$ cat src/rtl/stream_mux_pkg.sv
// stream_mux_pkg
// Shared definitions for the round-robin stream multiplexer:
//   state_e  - packet FSM state (no packet open / packet open on a locked channel)
//   mode_e   - decode of the force_en input (round-robin vs forced channel select)
//   sel_w()  - channel index width for a given channel count (at least 1 bit)
package stream_mux_pkg;

    typedef enum logic {
        ST_IDLE   = 1'b0,
        ST_LOCKED = 1'b1
    } state_e;

    typedef enum logic {
        MODE_RR    = 1'b0,
        MODE_FORCE = 1'b1
    } mode_e;

    function automatic int unsigned sel_w(input int unsigned num_ch);
        return (num_ch <= 1) ? 1 : $clog2(num_ch);
    endfunction

endpackage

$ cat src/rtl/rr_arbiter.sv
// rr_arbiter
// Purely combinational round-robin arbiter. The request vector is rotated so
// that channel 'ptr' sits at bit 0, the lowest set bit is priority-encoded, and
// the resulting offset is rotated back into a channel index.
// Ports:
//   req          in   NUM_CH  request vector, one bit per channel
//   ptr          in   SEL_W   highest-priority channel (must be < NUM_CH)
//   grant        out  SEL_W   granted channel index (valid only with grant_valid)
//   grant_valid  out  1       at least one request present
module rr_arbiter
    import stream_mux_pkg::*;
#(
    parameter int unsigned NUM_CH = 4,
    localparam int unsigned SEL_W = sel_w(NUM_CH)
) (
    input  logic [NUM_CH-1:0] req,
    input  logic [SEL_W-1:0]  ptr,
    output logic [SEL_W-1:0]  grant,
    output logic              grant_valid
);

    logic [NUM_CH-1:0] req_rot;
    int unsigned       offset;
    int unsigned       idx;

    always_comb begin
        // Rotate right by ptr: bit 0 of req_rot is channel ptr.
        req_rot     = NUM_CH'({req, req} >> ptr);
        grant_valid = 1'b0;
        offset      = 0;
        // Descending scan so the lowest set bit wins.
        for (int i = NUM_CH - 1; i >= 0; i--) begin
            if (req_rot[i]) begin
                grant_valid = 1'b1;
                offset      = i;
            end
        end
        idx = 32'(ptr) + offset;
        if (idx >= NUM_CH) begin
            idx = idx - NUM_CH;
        end
        grant = SEL_W'(idx);
    end

endmodule

$ cat src/rtl/stream_mux_rr.sv
// stream_mux_rr
// Registered N-to-1 valid/ready stream multiplexer. Arbitrates round-robin or
// under a forced channel select, and keeps the grant on one channel for the
// whole of a multi-beat packet (until a beat with last=1 is transferred).
// Ports:
//   clk, rst_n       clock, asynchronous active-low reset
//   in_valid/ready   per-channel handshake (in_ready is one-hot or zero)
//   in_data          channel i at bits [i*DATA_W +: DATA_W]
//   in_last          per-channel end-of-packet flag
//   force_en         1 = serve only force_sel, 0 = round-robin
//   force_sel        forced channel (values >= NUM_CH grant nothing)
//   out_valid/ready  output handshake
//   out_data/last    registered beat data and end-of-packet flag
//   out_ch           source channel of the current output beat
module stream_mux_rr
    import stream_mux_pkg::*;
#(
    parameter int unsigned DATA_W = 128,
    parameter int unsigned NUM_CH = 4,
    localparam int unsigned SEL_W = sel_w(NUM_CH)
) (
    input  logic                     clk,
    input  logic                     rst_n,
    input  logic [NUM_CH-1:0]        in_valid,
    output logic [NUM_CH-1:0]        in_ready,
    input  logic [NUM_CH*DATA_W-1:0] in_data,
    input  logic [NUM_CH-1:0]        in_last,
    input  logic                     force_en,
    input  logic [SEL_W-1:0]         force_sel,
    output logic                     out_valid,
    input  logic                     out_ready,
    output logic [DATA_W-1:0]        out_data,
    output logic                     out_last,
    output logic [SEL_W-1:0]         out_ch
);

    state_e              state_q;
    logic [SEL_W-1:0]    lock_ch_q;
    logic [SEL_W-1:0]    rr_ptr_q;
    logic                out_valid_q;
    logic [DATA_W-1:0]   out_data_q;
    logic                out_last_q;
    logic [SEL_W-1:0]    out_ch_q;

    mode_e               mode;
    logic [SEL_W-1:0]    rr_grant;
    logic                rr_grant_valid;
    logic [SEL_W-1:0]    grant;
    logic                grant_valid;
    logic                force_in_range;
    logic                load;
    logic                xfer;
    logic [DATA_W-1:0]   sel_data;
    logic                sel_last;
    logic [SEL_W-1:0]    next_ptr;

    assign mode           = mode_e'(force_en);
    assign force_in_range = (32'(force_sel) < NUM_CH);

    rr_arbiter #(
        .NUM_CH (NUM_CH)
    ) u_rr_arbiter (
        .req         (in_valid),
        .ptr         (rr_ptr_q),
        .grant       (rr_grant),
        .grant_valid (rr_grant_valid)
    );

    // Grant source: locked channel beats any mode, then forced, then round-robin.
    always_comb begin
        grant       = rr_grant;
        grant_valid = rr_grant_valid;
        if (state_q == ST_LOCKED) begin
            grant       = lock_ch_q;
            grant_valid = in_valid[lock_ch_q];
        end else if (mode == MODE_FORCE) begin
            grant       = force_sel;
            grant_valid = force_in_range && in_valid[force_sel];
        end
    end

    // Output register may load when empty or being drained this cycle.
    assign load = !out_valid_q || out_ready;
    // rst_n gate keeps in_ready low for the whole reset assertion.
    assign xfer = grant_valid && load && rst_n;

    assign in_ready = xfer ? (NUM_CH'(1) << grant) : '0;

    always_comb begin
        sel_data = '0;
        sel_last = 1'b0;
        for (int unsigned i = 0; i < NUM_CH; i++) begin
            if (grant == SEL_W'(i)) begin
                sel_data = in_data[i*DATA_W +: DATA_W];
                sel_last = in_last[i];
            end
        end
    end

    assign next_ptr = (32'(grant) == NUM_CH - 1) ? '0 : grant + SEL_W'(1);

    always_ff @(posedge clk or negedge rst_n) begin
        if (!rst_n) begin
            state_q     <= ST_IDLE;
            lock_ch_q   <= '0;
            rr_ptr_q    <= '0;
            out_valid_q <= 1'b0;
            out_data_q  <= '0;
            out_last_q  <= 1'b0;
            out_ch_q    <= '0;
        end else begin
            if (xfer) begin
                out_valid_q <= 1'b1;
                out_data_q  <= sel_data;
                out_last_q  <= sel_last;
                out_ch_q    <= grant;
                if (sel_last) begin
                    state_q  <= ST_IDLE;
                    rr_ptr_q <= next_ptr;
                end else if (state_q == ST_IDLE) begin
                    state_q   <= ST_LOCKED;
                    lock_ch_q <= grant;
                end
            end else if (out_ready) begin
                out_valid_q <= 1'b0;
            end
        end
    end

    assign out_valid = out_valid_q;
    assign out_data  = out_data_q;
    assign out_last  = out_last_q;
    assign out_ch    = out_ch_q;

endmodule

$ cat config.mk
export PLATFORM = asap7
export DESIGN_NAME = stream_mux_rr
export DESIGN_NICKNAME = d
export VERILOG_FILES = /design/src/rtl/stream_mux_pkg.sv /design/src/rtl/rr_arbiter.sv /design/src/rtl/stream_mux_rr.sv
export SDC_FILE = /design/constraint.sdc
export NUM_CORES = 1
export LEC_CHECK = 0
export BUFFER_PORTS_ARGS = -buffer_cell BUFx2_ASAP7_75t_R
export CELL_PAD_IN_SITES_DETAIL_PLACEMENT = 1
export CELL_PAD_IN_SITES_GLOBAL_PLACEMENT = 1
export CORE_AREA = 1 1 21.7 21.9
export CORNER = TC
export CTS_CLUSTER_DIAMETER = 20
export DETAILED_ROUTE_END_ITERATION = 10
export DIE_AREA = 0 0 22.7 22.9
export PLACE_DENSITY_LB_ADDON = 0.1
export SYNTH_ARGS = -nofsm -noshare
export SYNTH_HDL_FRONTEND = slang
export SYNTH_SLANG_ARGS = --single-unit
$ cat constraint.sdc
# times in ps, capacitances in fF
create_clock -name clk -period 1060 [get_ports clk]
set_clock_uncertainty 15 [all_clocks]
set_input_delay 318 -clock clk [delete_from_list [all_inputs] [get_ports clk]]
set_output_delay 318 -clock clk [all_outputs]
set_load 2 [all_outputs]
-- Word level (Yosys, flattened, before mapping)
Cells that the tools add are included.
W data, S select, Z words.
- register bits after elaboration: 137
- bits in latches: 0
- bits in writable memories: 0
- memory bits (read-only): 0
- output and inout bits: 136
- logic and storage cells: 58
- memories: 0
- $add $sub $neg: 3
- multipliers: 0
- divide/modulo/power cells: 0
- $lt $le $gt $ge: 3
- equal/unequal tests: 3
- shifts and indexed selects: 2
- multiplexer cells: 30
- bitwise operators: 2
- reduce and logical (&&, ||, !) cells: 8
- operators with widths (cell ; count):
    $mux W128 ; 4
    $mux W2 ; 8
    $mux W1 ; 15
    $shr A8 B2 Y4 ; 1
    $lt A2 B3 Y1 const B ; 2
    $bmux W1 S2 ; 2
    $eq A2 B2 Y1 const B ; 2
    $mux W4 ; 1
    $shl A1 B2 Y4 const A ; 1
    $add A2 B2 Y3 ; 1
    $ge A3 B3 Y1 const B ; 1
    $reduce_and A3 Y1 ; 1
    $add A2 B1 Y2 const B ; 1
    $eq A2 B1 Y1 const B ; 1
    $logic_and A1 B1 Y1 ; 2
    $logic_not A2 Y1 ; 1
    $not A1 Y1 ; 2
    $reduce_and A2 Y1 ; 1
    $reduce_bool A2 Y1 ; 1
    $sub A2 B1 Y2 const B ; 1
    $logic_not A1 Y1 ; 1
    $logic_or A1 B1 Y1 ; 1

-- Depth between registers and ports, before layout
Gate-level depths: netlist of run 1.
- word-level depth: 17
- mapped depth: 13
- gate-level depth less buffers: 9

-- By module
From an unflattened synthesis of run 1, not the netlist that was laid out.
- cells, all modules: 1206
- area total of the unflattened synthesis: 163.354 um^2
- by module, submodules not included (module ; instances ; cells an instance ; area each (um^2) ; seq. area each (um^2)):
    stream_mux_rr ; 1 ; 1188 ; 161.561 ; 51.934
    rr_arbiter ; 1 ; 18 ; 1.793 ; 0.000

-- Least setup slack after synthesis of run 1
No wires, ideal clock.
- kind: input -> output
- start point: input in_valid[3]
- end point: output in_ready[1]
- arrival time: 579.8 ps
- data required time: 727.0 ps
- setup slack: 147.2 ps
- stages: 10
- path buffers: 3
- path through: BUFx6f -> INVx1 -> OA211x2 -> OAI21x1 -> OR3x1 -> AND2x4 -> BUFx3 -> AND3x1 -> BUFx2 -> AND2x2
- cells in the longest elaborated chain, start to end: 12
- elaborated cells on any way between the ends: 25
- classes of those cells: add/sub (2); order compare (1); shift (2); mux (18); reduce/logical (2)
- RTL lines (what ; RTL line ; RTL):
    from (decl) ; stream_mux_rr.sv:24 ; input logic [NUM_CH-1:0] in_valid,
    $shr A8 B2 Y4 ; rr_arbiter.sv:28 ; req_rot = NUM_CH'({req, req} >> ptr);
    $mux W2 (4 in a row) ; rr_arbiter.sv:33 ; if (req_rot[i]) begin
    $add A2 B2 Y3 ; rr_arbiter.sv:38 ; idx = 32'(ptr) + offset;
    $ge A3 B3 Y1 / $sub A2 B1 Y2 (equally long branches) ; rr_arbiter.sv:39, rr_arbiter.sv:40 ;
    $mux W2 ; rr_arbiter.sv:39 ; if (idx >= NUM_CH) begin
    $mux W2 ; stream_mux_rr.sv:76 ; end else if (mode == MODE_FORCE) begin
    $mux W2 ; stream_mux_rr.sv:73 ; if (state_q == ST_LOCKED) begin
    $shl A1 B2 Y4 ; stream_mux_rr.sv:87 ; assign in_ready = xfer ? (NUM_CH'(1) << grant) : '0;
    $mux W4 * ; stream_mux_rr.sv:87 ;
    to (decl) ; stream_mux_rr.sv:25 ; output logic [NUM_CH-1:0] in_ready,
Mark *: on every way between the ends. The rest lies on a longest branch, timed or not. The select of a mux whose other input is x is not followed.

-- Worst setup path in the final report of run 1
- start point: input in_valid[3]
- end point: output in_ready[0]
The elaborated chain is that of the path after synthesis.

==> impl_results.rst, run 1 <==
.. list-table::
   :header-rows: 1

   * - Metric
     - Value
   * - Run status
     - finished, final reports clean
   * - Remaining Overflow, GRT
     - 0
   * - Worst slew margin relative to its limit
     - between 10 and 15%
   * - Number of instances in the placed design
     - 1990
   * - Critical Path RT
     - around 730 ps
   * - Total wire length
     - between 5000 and 6000 um
   * - Vias
     - 14.8k
   * - Number of hold buffers added after CTS
     - 0
   * - Power density normalized to cell area
     - about 6900 nW/um2
   * - # resized after CTS
     - 0
   * - Sum of negative setup slack
     - 0 ps
   * - Crit-path cells
     - BUFx2 -> INVx1 -> OA211x2 -> OAI21x1 -> OR3x1 -> AND2x4 -> AND3x1 -> AND2x2 -> BUFx2
   * - Cells after synthesis
     - ~1.1k
   * - Category of the worst setup path capture point
     - primary output
   * - Core Region
     - between 400 and 500 um2
   * - Reported max-cap violation count
     - 0
   * - Slew at the pin with the worst max-slew slack
     - about 280 ps
   * - GRT Overall Usage
     - a little over an eighth
   * - Final hold violations
     - 0
   * - Post-route insts no fill
     - approximately 2.0k
   * - Cell area after technology mapping
     - roughly 150 um2
   * - Avg Inst Size Synth
     - 0.129 um2
   * - Post-detail-place hpwl
     - around 4400 um
   * - I/O pin total
     - around 660
   * - Buf+Inv Stages, Crit Path
     - 3
   * - Violation count after the first detailed-routing iteration
     - approximately 360
   * - Adder-cell share of the synthesized area
     - 0%
   * - Crit path max-delay family
     - simple AND/OR/NAND/NOR gates
   * - Max VDD drop
     - ~2.4 mV
   * - Area of the die
     - just over 500 um2
   * - Slowest Stage Delay on Critical Path
     - between 40 and 50 ps
   * - Ranking of synthesized cells by area
     - DFFASRHQNx1, OA22x2, AO21x1
   * - Layout Nets
     - between 2k and 2.5k
   * - Clock transition at the registers of the reported paths
     - approximately 15 ps
   * - Shortest period the worst path allows
     - 922 ps
   * - Combinational family with the most area after synthesis
     - compound AO/OA/AOI/OAI gates
   * - Global routing M4 resource utilization
     - approximately 7.6%
   * - Final weighted congestion in routability-driven placement
     - 0.596
   * - Data arrival time of the critical path
     - 589 ps
   * - Critical path start-end classification
     - in2out
   * - Number of fill cells in the layout
     - roughly 3.3k
   * - Routing usage on M2
     - 26.6%
   * - Number of synthesized register bits
     - between 100 and 150
   * - Compound-cell area share of the yosys netlist
     - a little over two fifths
   * - Fraction of the yosys area taken by sequential cells
     - a little over a third
   * - Critical Path Fanout Max
     - 28
   * - # port buffers
     - roughly 660
   * - Skew-Pair Late Insertion Delay
     - 87 ps
   * - Buffer cell driving the clock tree root
     - BUFx4
   * - Worst-case setup margin in the final layout
     - 138 ps
   * - Type of the most critical hold path
     - reg2reg
   * - RSZ-0062 raised after global routing
     - no
   * - Area share of and/or/nand/nor cells after synthesis
     - a little under an eighth
   * - Maximum clock frequency
     - about 1100 MHz
   * - Maximum clock insertion buffer count
     - 2
   * - Portion of synthesized cell area occupied by the leading cell type
     - approximately a third
   * - Setup violators final
     - 0
   * - Cell at the slowest stage of the critical path
     - OA211x2
   * - Pin count of the biggest net entering global routing
     - approximately 110
   * - TritonCTS clock tree
     - done
   * - Total setup buffers inserted after CTS
     - 0
   * - Cell taking the most area after synthesis
     - DFFASRHQNx1
   * - Chip width
     - 22.7 um
   * - M3 routing resource usage after global routing
     - 23.5%
   * - Count of cell types in the netlist
     - 33
   * - Final slew viol count
     - 0
   * - Fin area
     - around 200 um2
   * - Number of clock buffers inserted by TritonCTS
     - 17
   * - Synth warnings
     - 1
   * - Crit start category
     - primary input
   * - Global routing's busiest layer
     - M2
   * - Overall power
     - about 0.0014 W
   * - Post-synthesis async set-or-reset flop share
     - 100%
   * - Commonest register cell after synthesis
     - DFFASRHQNx1
   * - DRC violations left
     - 0
   * - Initial standard-cell utilization of the core
     - approximately a third
   * - Via count of the first global-routing pass
     - ~14k
   * - DP Area
     - ~200 um2
   * - First-pass GRT wire length
     - ~8400 um
   * - WL per Instance
     - 2.89 um
   * - Area Overhead vs Synth
     - 37.7%
   * - Num rows
     - 77
   * - Most Frequent Cell on Critical Path
     - BUFx2
   * - Leak pwr
     - ~150 nW
   * - Antenna-violating nets left
     - 0
   * - CTS H-tree depth
     - 4
   * - Clock sinks
     - between 100 and 150
   * - Vertical die dimension
     - around 23 um
   * - Avg Vias per Cell
     - approximately 7.3
   * - Total iterations of the first detailed-routing run
     - 4
   * - Worst slack, placed
     - between 100 and 150 ps
   * - Period utilization
     - between 80% and 90%
   * - Share of cells above drive strength 1
     - between 50% and 60%
   * - Post-synthesis share of cell area spent on xor and xnor gates
     - less than 1%
   * - Count of antenna diodes in the layout
     - 0
-- final cells by class --
| cell class | count | area [um2] | area share, % |
|---|---|---|---|
| repair buffers | 678 | 49.9 | 24.6 |
| tie cells | 137 | 5.99 | 2.95 |
| clock inverters | 4 | 0.321 | 0.158 |
| multi-input cells | 740 | 79.1 | 39.0 |
| clock buffers | 27 | 4.93 | 2.43 |
| well taps | 154 | 4.49 | 2.21 |
| flip-flops and latches | 137 | 51.9 | 25.6 |
| inverters | 144 | 6.33 | 3.12 |
-- registers in the layout, summed over array words and instances, names as in the netlist --
name       cells
state_q        1
rr_ptr_q       2
out_ch         2
lock_ch_q      2
out_valid      1
out_last       1
out_data     128
-- path summary, 6_finish.rpt --
| path | cells after the start | to | from | slack [ps] |
|---|---|---|---|---|
| worst min-delay path | 1 | out_ch[0] | out_ch[0] | 46 |
| worst max register to register | 10 | out_data[101] | rr_ptr_q[0] | 417 |
| max in group asynchronous | 2 | out_data[37] | rst_n | 647 |
| worst max-delay path | 9 | in_ready[0] | in_valid[3] | 138 |
| min in group asynchronous | 1 | out_data[102] | rst_n | 225 |
| worst min register to register | 1 | out_ch[0] | out_ch[0] | 46 |
-- cells by family (layout without fill, tap and decap cells) --
logic type,count (synthesis),in the layout
AO/OA/AOI/OAI,549,549
flip-flops,137,137
AND/OR/NAND/NOR,190,190
other,1,137
buffers and inverters,261,853
XOR/XNOR,1,1
-- cell usage in the layout, fill, tap and decap left out, drive strengths merged --
master / synthesis / final
AOI221: 2 / 2
OR4: 2 / 2
DFFASRHQN: 137 / 137
OA22: 128 / 128
BUF: 117 / 705
OR5: 1 / 1
AND2: 12 / 12
NOR3: 3 / 3
AOI211: 1 / 1
OR3: 11 / 11
AO21: 269 / 269
TIEHI: 1 / 137
AOI21: 5 / 5
OA21: 7 / 7
NOR2: 10 / 10
OR2: 4 / 4
NAND2: 7 / 7
AND4: 1 / 1
OA211: 66 / 66
XNOR2: 1 / 1
AO221: 1 / 1
AND3: 139 / 139
OAI21: 3 / 3
AO22: 67 / 67
INV: 144 / 148
-- power breakdown --
part	switching [W]	total, W	leakage [nW]	internal [W]
Sequential	0.0000279	0.000301	24.4	0.000273
Clock	0.0000614	0.000157	7.54	0.0000952
Combinational	0.000479	0.000941	115	0.000461
-- worst reg2reg max path, stage delays in order (launching register included) --
cell         delay, ps
DFFASRHQNx1         87
NOR2x1              31
OA211x2             51
OAI21x1             22
OR3x1               26
AND2x4              39
BUFx6f              56
AO21x2             149
OA22x2             102
OA211x2             28
AO21x2              18
-- metal layers --
layer,wire [um],vias to the layer above
M7,0,-
M6,0,0
M5,538,0
M4,839,425
M3,2470,1146
M2,1990,7767
M1,-,5437
-- metrics by stage --
stage / hold slack [ps] / util [%]
2_1_floorplan: 41.1 / -
3_3_place_gp: 43.8 / 46.1
3_5_place_dp: 46.6 / 46.1
4_1_cts: 46.3 / 47.3
5_1_grt: 47.7 / 47.3
6_report: 45.6 / 47.3
-- synth_stat cells (3+ instances only) --
cell and instances:
NAND2x1 7, OAI21x1 3, AO22x1 67, AND3x1 138, NOR3x1 3, BUFx12f 6, INVx1 142, OA21x2 7
AO21x2 60, AOI21x1 5, OR2x2 4, NOR2x1 10, DFFASRHQNx1 137, OA22x2 128, BUFx3 4, BUFx2 102
OR3x1 11, AO21x1 209, BUFx6f 4, AND2x2 11, OA211x2 66
Power figures use the tool's default switching activity.
==> inputs of run 2 (changes only) <==
--- a/config.mk
+++ b/config.mk
@@ -5,14 +5,14 @@
 export SDC_FILE = /design/constraint.sdc
 export NUM_CORES = 1
 export LEC_CHECK = 0
+export ABC_AREA = 1
 export BUFFER_PORTS_ARGS = -buffer_cell BUFx2_ASAP7_75t_R
 export CELL_PAD_IN_SITES_DETAIL_PLACEMENT = 1
 export CELL_PAD_IN_SITES_GLOBAL_PLACEMENT = 1
-export CORE_AREA = 1 1 21.7 21.9
+export CORE_UTILIZATION = 38
 export CORNER = TC
 export CTS_CLUSTER_DIAMETER = 20
 export DETAILED_ROUTE_END_ITERATION = 10
-export DIE_AREA = 0 0 22.7 22.9
 export PLACE_DENSITY_LB_ADDON = 0.1
 export SYNTH_ARGS = -nofsm -noshare
 export SYNTH_HDL_FRONTEND = slang
==> impl_results.rst, run 2 <==
.. list-table::
   :header-rows: 1

   * - Metric
     - Value
   * - Max VDD drop
     - 3.88 mV (+59%)
   * - Chip width
     - 23.0 um (+1.3%)
   * - Setup violators final
     - 0 (unchanged)
   * - Slowest Stage Delay on Critical Path
     - 42 ps (-7 ps)
   * - Count of antenna diodes in the layout
     - 0 (unchanged)
   * - DRC violations left
     - 0 (unchanged)
   * - Final hold violations
     - 0 (unchanged)
   * - Leak pwr
     - 156 nW (+5.8%)
   * - Number of synthesized register bits
     - 137 (unchanged)
   * - Data arrival time of the critical path
     - 669 ps (+81 ps)
   * - Crit start category
     - primary input
   * - Crit-path cells
     - BUFx2 -> INVx1 -> NOR2x1 -> OAI21x1 -> NAND2x1 -> NOR2x2 -> NAND2x1 -> NOR2x1 -> OAI21x1 -> AOI21x1 -> OAI21x1 -> NOR2x1 -> INVx1 -> NOR2x1 -> BUFx2
   * - Via count of the first global-routing pass
     - 15.1k (+4.4%)
   * - Ranking of synthesized cells by area
     - DFFASRHQNx1, AOI21x1, OAI21x1
   * - Total setup buffers inserted after CTS
     - 0 (unchanged)
   * - Initial standard-cell utilization of the core
     - 38.4% (+4.0 points)
   * - Most Frequent Cell on Critical Path
     - NOR2x1
   * - Number of clock buffers inserted by TritonCTS
     - 17 (unchanged)
   * - Post-synthesis async set-or-reset flop share
     - 100% (unchanged)
   * - Area of the die
     - 528 um2 (+1.7%)
   * - Share of power burned in registers
     - 20.7% (-0.8 points)
   * - Share of power burned in the clock network
     - 10.0% (-1.2 points)
   * - Switching power as a share of total power
     - 50.5% (+9.8 points)
   * - Number of instances in the placed design
     - 2186 (+9.8%)
   * - Sum of negative setup slack
     - 0 ps (unchanged)
   * - Cell at the slowest stage of the critical path
     - INVx1
   * - Pin count of the biggest net entering global routing
     - 139 (+30%)
   * - Type of the most critical hold path
     - reg2reg
   * - Total wire length
     - 6130 um (+5.0%)
   * - Cell area after technology mapping
     - 167 um2 (+14%)
   * - Final weighted congestion in routability-driven placement
     - 0.595 (-0.10%)
   * - Fraction of power consumed by combinational cells
     - 69.3% (+2.0 points)
   * - Critical Path Fanout Max
     - 7 (-75%)
   * - Number of hold buffers added after CTS
     - 0 (unchanged)
   * - I/O pin total
     - 662 (unchanged)
   * - # port buffers
     - 661 (unchanged)
   * - Top cell types by occurrence after synthesis
     - INVx1, AOI21x1, DFFASRHQNx1
   * - Layout Nets
     - 2580 (+8.4%)
   * - Count of cell types in the netlist
     - 29 (-12%)
   * - Fraction of the yosys area taken by sequential cells
     - 31.0% (-4.2 points)
   * - Core Region
     - 436 um2 (+1.6%)
   * - Clock transition at the registers of the reported paths
     - 16 ps (about the same)
   * - Post-detail-place hpwl
     - 4820 um (+8.4%)
   * - Most common cell after layout, fill and taps aside
     - BUFx2
   * - Shortest period the worst path allows
     - 1002 ps (+80.5 ps)
   * - Remaining Overflow, GRT
     - 0 (unchanged)
   * - Maximum clock insertion buffer count
     - 2 (unchanged)
   * - Commonest non-fill, non-tap cells in the layout
     - BUFx2, INVx1, AOI21x1
   * - Maximum clock frequency
     - 998 MHz (-8.0%)
   * - Category of the worst setup path capture point
     - primary output
   * - Reported max-cap violation count
     - 0 (unchanged)
   * - Synth warnings
     - 1 (unchanged)
   * - Cell-internal power
     - 0.000763 W (-8.0%)
   * - Number of fill cells in the layout
     - 3316 (+2.0%)
   * - Critical Path RT
     - 727 ps (about the same)
   * - GRT Overall Usage
     - 13.6% (+0.53 points)
   * - Final slew viol count
     - 0 (unchanged)
   * - Commonest register cell after synthesis
     - DFFASRHQNx1
   * - Power density normalized to cell area
     - 6830 nW/um2 (-0.83%)
   * - Antenna-violating nets left
     - 0 (unchanged)
   * - TritonCTS clock tree
     - done
   * - CTS H-tree depth
     - 4 (unchanged)
   * - Num rows
     - 77 (unchanged)
   * - Avg Vias per Cell
     - 7.02 (-4.0%)
   * - Power dissipated by switching net loads
     - 0.000779 W (+37%)
   * - Share of cells above drive strength 1
     - 39.1% (-14 points)
   * - Run status
     - finished, final reports clean
   * - Post-route insts no fill
     - 2220 (+9.8%)
   * - WL per Instance
     - 2.76 um (-4.4%)
   * - Cells after synthesis
     - 1330 (+17%)
   * - RSZ-0062 raised after global routing
     - no
   * - Portion of synthesized cell area occupied by the leading cell type
     - 31.0% (-4.2 points)
   * - Vertical die dimension
     - 23.0 um (+0.39%)
   * - Area Overhead vs Synth
     - 34.9%
   * - Most numerous cell in the Yosys netlist
     - INVx1
   * - Worst slew margin relative to its limit
     - 11.9% (+0.41 points)
   * - Slew at the pin with the worst max-slew slack
     - 282 ps (-1.31 ps)
   * - Buffer cell driving the clock tree root
     - BUFx4
   * - Clock sinks
     - 137 (unchanged)
   * - # resized after CTS
     - 0 (unchanged)
   * - Violation count after the first detailed-routing iteration
     - 222 (-39%)
   * - Critical path start-end classification
     - in2out
   * - Total iterations of the first detailed-routing run
     - 4 (unchanged)
   * - Vias
     - 15.6k (+5.4%)
   * - Skew-Pair Late Insertion Delay
     - 86 ps (about the same)
   * - Cell taking the most area after synthesis
     - DFFASRHQNx1
   * - First-pass GRT wire length
     - 8900 um (+5.7%)
   * - Period utilization
     - 94.6% (+7.6 points)
   * - Flip-flop count of the largest register after layout
     - 128 (unchanged)
   * - Avg Inst Size Synth
     - 0.126 um2 (-2.8%)
-- run 2: path summary, 6_finish.rpt --
kind,slack [ps],to,startpoint,depth (start not counted)
hold / removal,42,out_data[28],out_data[28],1
hold reg to reg,42,out_data[28],out_data[28],1
setup / recovery,58,in_ready[1],in_valid[1],15
setup reg to reg,323,out_data[60],rr_ptr_q[1],14
max in group asynchronous,628,out_data[100],rst_n,3
min in group asynchronous,213,out_data[111],rst_n,1
-- run 2: final cells by class --
type                    instances  area, um2  area share [%]
clock buffers                  22       4.36            1.93
clock inverters                 9      0.729           0.323
inverters                     218       9.68            4.29
multi-input cells             863       96.9            42.9
flip-flops and latches        137       51.9            23.0
well taps                     154       4.49            1.99
tie cells                     137       5.99            2.65
repair buffers                680       51.7            22.9
-- run 2: through the flow --
stage                     util [%]  cell area, um2  total power (W)  hold WS, ps  worst slack [ps]
after floorplan                  -             173          0.00117         39.6               105
after global placement        50.4             219          0.00137         42.0              67.8
after detailed placement      50.4             219          0.00138         41.4              55.2
after CTS                     51.5             224          0.00153         41.9              54.4
after global routing          51.8             226          0.00161         43.4              35.8
final                         51.8             226          0.00154         42.0              57.6
-- run 2: worst max-delay path, delay by kind of cell --
family / cells / cell delay, ps
buffers and inverters: 4 / 110
AND/OR/NAND/NOR: 7 / 158
AO/OA/AOI/OAI: 4 / 79
-- run 2: cells by family (layout without fill, tap and decap cells) --
group	after synthesis	after routing	synth area share, %
DFF	137	137	31.0
and+or+nand+nor	348	348	18.8
buffers and inverters	329	929	11.1
AOI/OAI and AO/OA	515	515	39.1
other	1	137	0.0261
-- run 2: routing by layer --
metal	up-vias	wire, um	track usage [%]
M7	-	0	0
M6	0	0	0
M5	2	529	6.99
M4	404	997	10.2
M3	1146	2610	24.2
M2	8219	1990	26.5
M1	5806	-	-
-- run 2: power by group through the flow --
stage	Combinational, W	Clock, W	Sequential (W)
final	0.00107	0.000155	0.000319
after floorplan	0.000856	0	0.000310
after global routing	0.00112	0.000161	0.000323
after detailed placement	0.00106	0	0.000322
after global placement	0.00105	0	0.000321
after CTS	0.00106	0.000156	0.000319
==> inputs of run 3 (changes only) <==
--- a/config.mk
+++ b/config.mk
@@ -9,11 +9,11 @@
 export BUFFER_PORTS_ARGS = -buffer_cell BUFx2_ASAP7_75t_R
 export CELL_PAD_IN_SITES_DETAIL_PLACEMENT = 1
 export CELL_PAD_IN_SITES_GLOBAL_PLACEMENT = 1
-export CORE_UTILIZATION = 38
+export CORE_UTILIZATION = 32
 export CORNER = TC
 export CTS_CLUSTER_DIAMETER = 20
 export DETAILED_ROUTE_END_ITERATION = 10
-export PLACE_DENSITY_LB_ADDON = 0.1
+export PLACE_DENSITY = 0.8
 export SYNTH_ARGS = -nofsm -noshare
 export SYNTH_HDL_FRONTEND = slang
 export SYNTH_SLANG_ARGS = --single-unit
==> constraint.sdc (replaced) <==
# times in ps, capacitances in fF
create_clock -name clk -period 880 [get_ports clk]
set_clock_uncertainty 15 [all_clocks]
set_input_delay 264 -clock clk [delete_from_list [all_inputs] [get_ports clk]]
set_output_delay 264 -clock clk [all_outputs]
set_load 2 [all_outputs]
==> impl_results.rst, run 3 (synthesis gave the netlist of run 2 again) <==
.. list-table::
   :header-rows: 1

   * - Metric
     - Value
   * - Run status
     - finished, violations left
   * - Violated checks
     - slew limit
   * - Buffer cell driving the clock tree root
     - BUFx8
   * - Category of the worst setup path capture point
     - primary output
   * - Initial standard-cell utilization of the core
     - 32.3% (-6.1 points)
   * - Slew at the pin with the worst max-slew slack
     - 363 ps (+81.0 ps)
   * - Cell at the slowest stage of the critical path
     - AND2x2
   * - Pin count of the biggest net entering global routing
     - 129 (-7.2%)
   * - Most Frequent Cell on Critical Path
     - NOR2x1
   * - Flip-flop count of the largest register after layout
     - 128 (unchanged)
   * - Maximum clock insertion buffer count
     - 2 (unchanged)
   * - End-of-flow core utilization
     - 44.0% (-7.9 points)
   * - Final hold violations
     - 0 (unchanged)
   * - Total wire length
     - 6250 um (+2.0%)
   * - Vertical die dimension
     - 24.9 um (+8.2%)
   * - # port buffers
     - 661 (unchanged)
   * - Type of the most critical hold path
     - reg2reg
   * - GRT Overall Usage
     - 12.0% (-1.6 points)
   * - Antenna-violating nets left
     - 0 (unchanged)
   * - Count of antenna diodes in the layout
     - 0 (unchanged)
   * - WL per Instance
     - 2.79 um (+1.1%)
   * - Worst slack, placed
     - 5.79 ps (-49.4 ps)
   * - Most common cell after layout, fill and taps aside
     - BUFx2
   * - Area of the die
     - 619 um2 (+17%)
   * - Area Overhead vs Synth
     - 36.1%
   * - Number of clock buffers inserted by TritonCTS
     - 17 (unchanged)
   * - Vias
     - 15.9k (+2.2%)
   * - Data arrival time of the critical path
     - 581 ps (-88 ps)
   * - Maximum clock frequency
     - about 1200 MHz
   * - Remaining Overflow, GRT
     - 0 (unchanged)
   * - DRC violations left
     - 0 (unchanged)
   * - Worst-case setup margin in the final layout
     - 19.9 ps (-37.7 ps)
   * - Final slew viol count
     - 33 (+33)
   * - Critical Path RT
     - 601 ps (-126 ps)
   * - I/O pin total
     - 662 (unchanged)
   * - Core Region
     - 518 um2 (+19%)
   * - Clock sinks
     - 137 (unchanged)
   * - Share of cells above drive strength 1
     - 39.3% (+0.22 points)
   * - Layout Nets
     - 2585 (+0.19%)
   * - CTS H-tree depth
     - 4 (unchanged)
   * - Violation count after the first detailed-routing iteration
     - 255 (+15%)
   * - Commonest non-fill, non-tap cells in the layout
     - BUFx2, INVx1, AOI21x1
   * - Max VDD drop
     - 3.48 mV (-11%)
   * - First-pass GRT wire length
     - 9170 um (+3.0%)
   * - Num rows
     - 84 (+9.1%)
   * - Reported max-cap violation count
     - 0 (unchanged)
   * - Period utilization
     - a little over nine tenths
   * - Power density normalized to cell area
     - 8420 nW/um2 (+23%)
   * - Setup violators final
     - 0 (unchanged)
   * - Setup slack, reg-to-reg
     - 152 ps (-171 ps)
   * - Worst slew margin relative to its limit
     - -13.4% (-25 points)
   * - Buf+Inv Stages, Crit Path
     - 3 (-1)
   * - Slowest Stage Delay on Critical Path
     - 30 ps (-12 ps)
   * - Final weighted congestion in routability-driven placement
     - 0.647 (+8.8%)
   * - Crit-path cells
     - BUFx2 -> INVx1 -> NOR2x1 -> OAI21x1 -> NAND2x2 -> NOR2x2 -> NAND2x2 -> NOR2x1 -> NOR2x1 -> NAND2x1 -> NAND2x1 -> AOI21x1 -> NOR2x2 -> AND2x2 -> BUFx2
   * - Crit path max-delay family
     - simple AND/OR/NAND/NOR gates
   * - Avg Vias per Cell
     - 7.11 (+1.3%)
   * - Leak pwr
     - 158 nW (+1.5%)
   * - Clock transition at the registers of the reported paths
     - 13 ps (-3 ps)
   * - Crit start category
     - primary input
   * - Post-detail-place hpwl
     - 5010 um (+3.9%)
   * - RSZ-0062 raised after global routing
     - no
   * - Number of hold buffers added after CTS
     - 0 (unchanged)
   * - Via count of the first global-routing pass
     - 15.6k (+3.2%)
   * - Critical Path Fanout Max
     - 4 (-3)
   * - Critical path start-end classification
     - in2out
   * - Total iterations of the first detailed-routing run
     - 4 (unchanged)
   * - TritonCTS clock tree
     - done
   * - Chip width
     - 24.9 um (+8.2%)
   * - Skew-Pair Late Insertion Delay
     - 81 ps (-5 ps)
   * - Shortest period the worst path allows
     - 860 ps
   * - Sum of negative setup slack
     - 0 ps (unchanged)
[run 3: path summary, 6_finish.rpt]
check,from,endpoint,cells after the start
max,in_valid[2],in_ready[2],15
min,out_data[28],out_data[28],1
max reg2reg,rr_ptr_q[1],out_data[23],13
min reg2reg,out_data[28],out_data[28],1
max in group asynchronous,rst_n,out_last,2
min in group asynchronous,rst_n,out_data[118],1
[run 3: final cells by class]
cell class | count | area (um2)
clock buffers | 20 | 5.86
clock inverters | 12 | 1.30
fillers | 3587 | 290
inverters | 218 | 9.68
multi-input cells | 863 | 96.9
flip-flops and latches | 137 | 51.9
well taps | 168 | 4.90
tie cells | 137 | 5.99
repair buffers | 685 | 51.2
[run 3: metal layers]
| metal | track usage (%) | share of wire, % | vias up | wire length [um] |
|---|---|---|---|---|
| M6 | 0 | 0 | 0 | 0 |
| M1 | - | - | 5817 | - |
| M3 | 22.0 | 43 | 1294 | 2710 |
| M7 | 0 | 0 | - | 0 |
| M5 | 4.26 | 5.9 | 2 | 371 |
| M4 | 7.69 | 17 | 311 | 1050 |
| M2 | 25.4 | 34 | 8502 | 2130 |
[run 3: repair_timing]
| item | 4_1_cts | 5_1_grt |
|---|---|---|
| endpoints found under the setup margin | 0 | 1 |
| resized for setup | 0 | 1 |
| setup buffers | 0 | 2 |
[run 3: stage by stage]
stage	instance area [um2]	total power [W]	hold slack, ps	cells
after floorplan	173	0.00140	39.6	1466
after global placement	220	0.00165	41.7	2205
after detailed placement	220	0.00167	42.1	2205
after CTS	227	0.00191	41.7	2237
after global routing	228	0.00200	43.3	2240
final	228	0.00192	42.0	2240
[run 3: where the power goes]
part,switching [W],internal (W)
sequential,0.0000623,0.000323
clock,0.0000940,0.000147
combinational,0.000806,0.000485
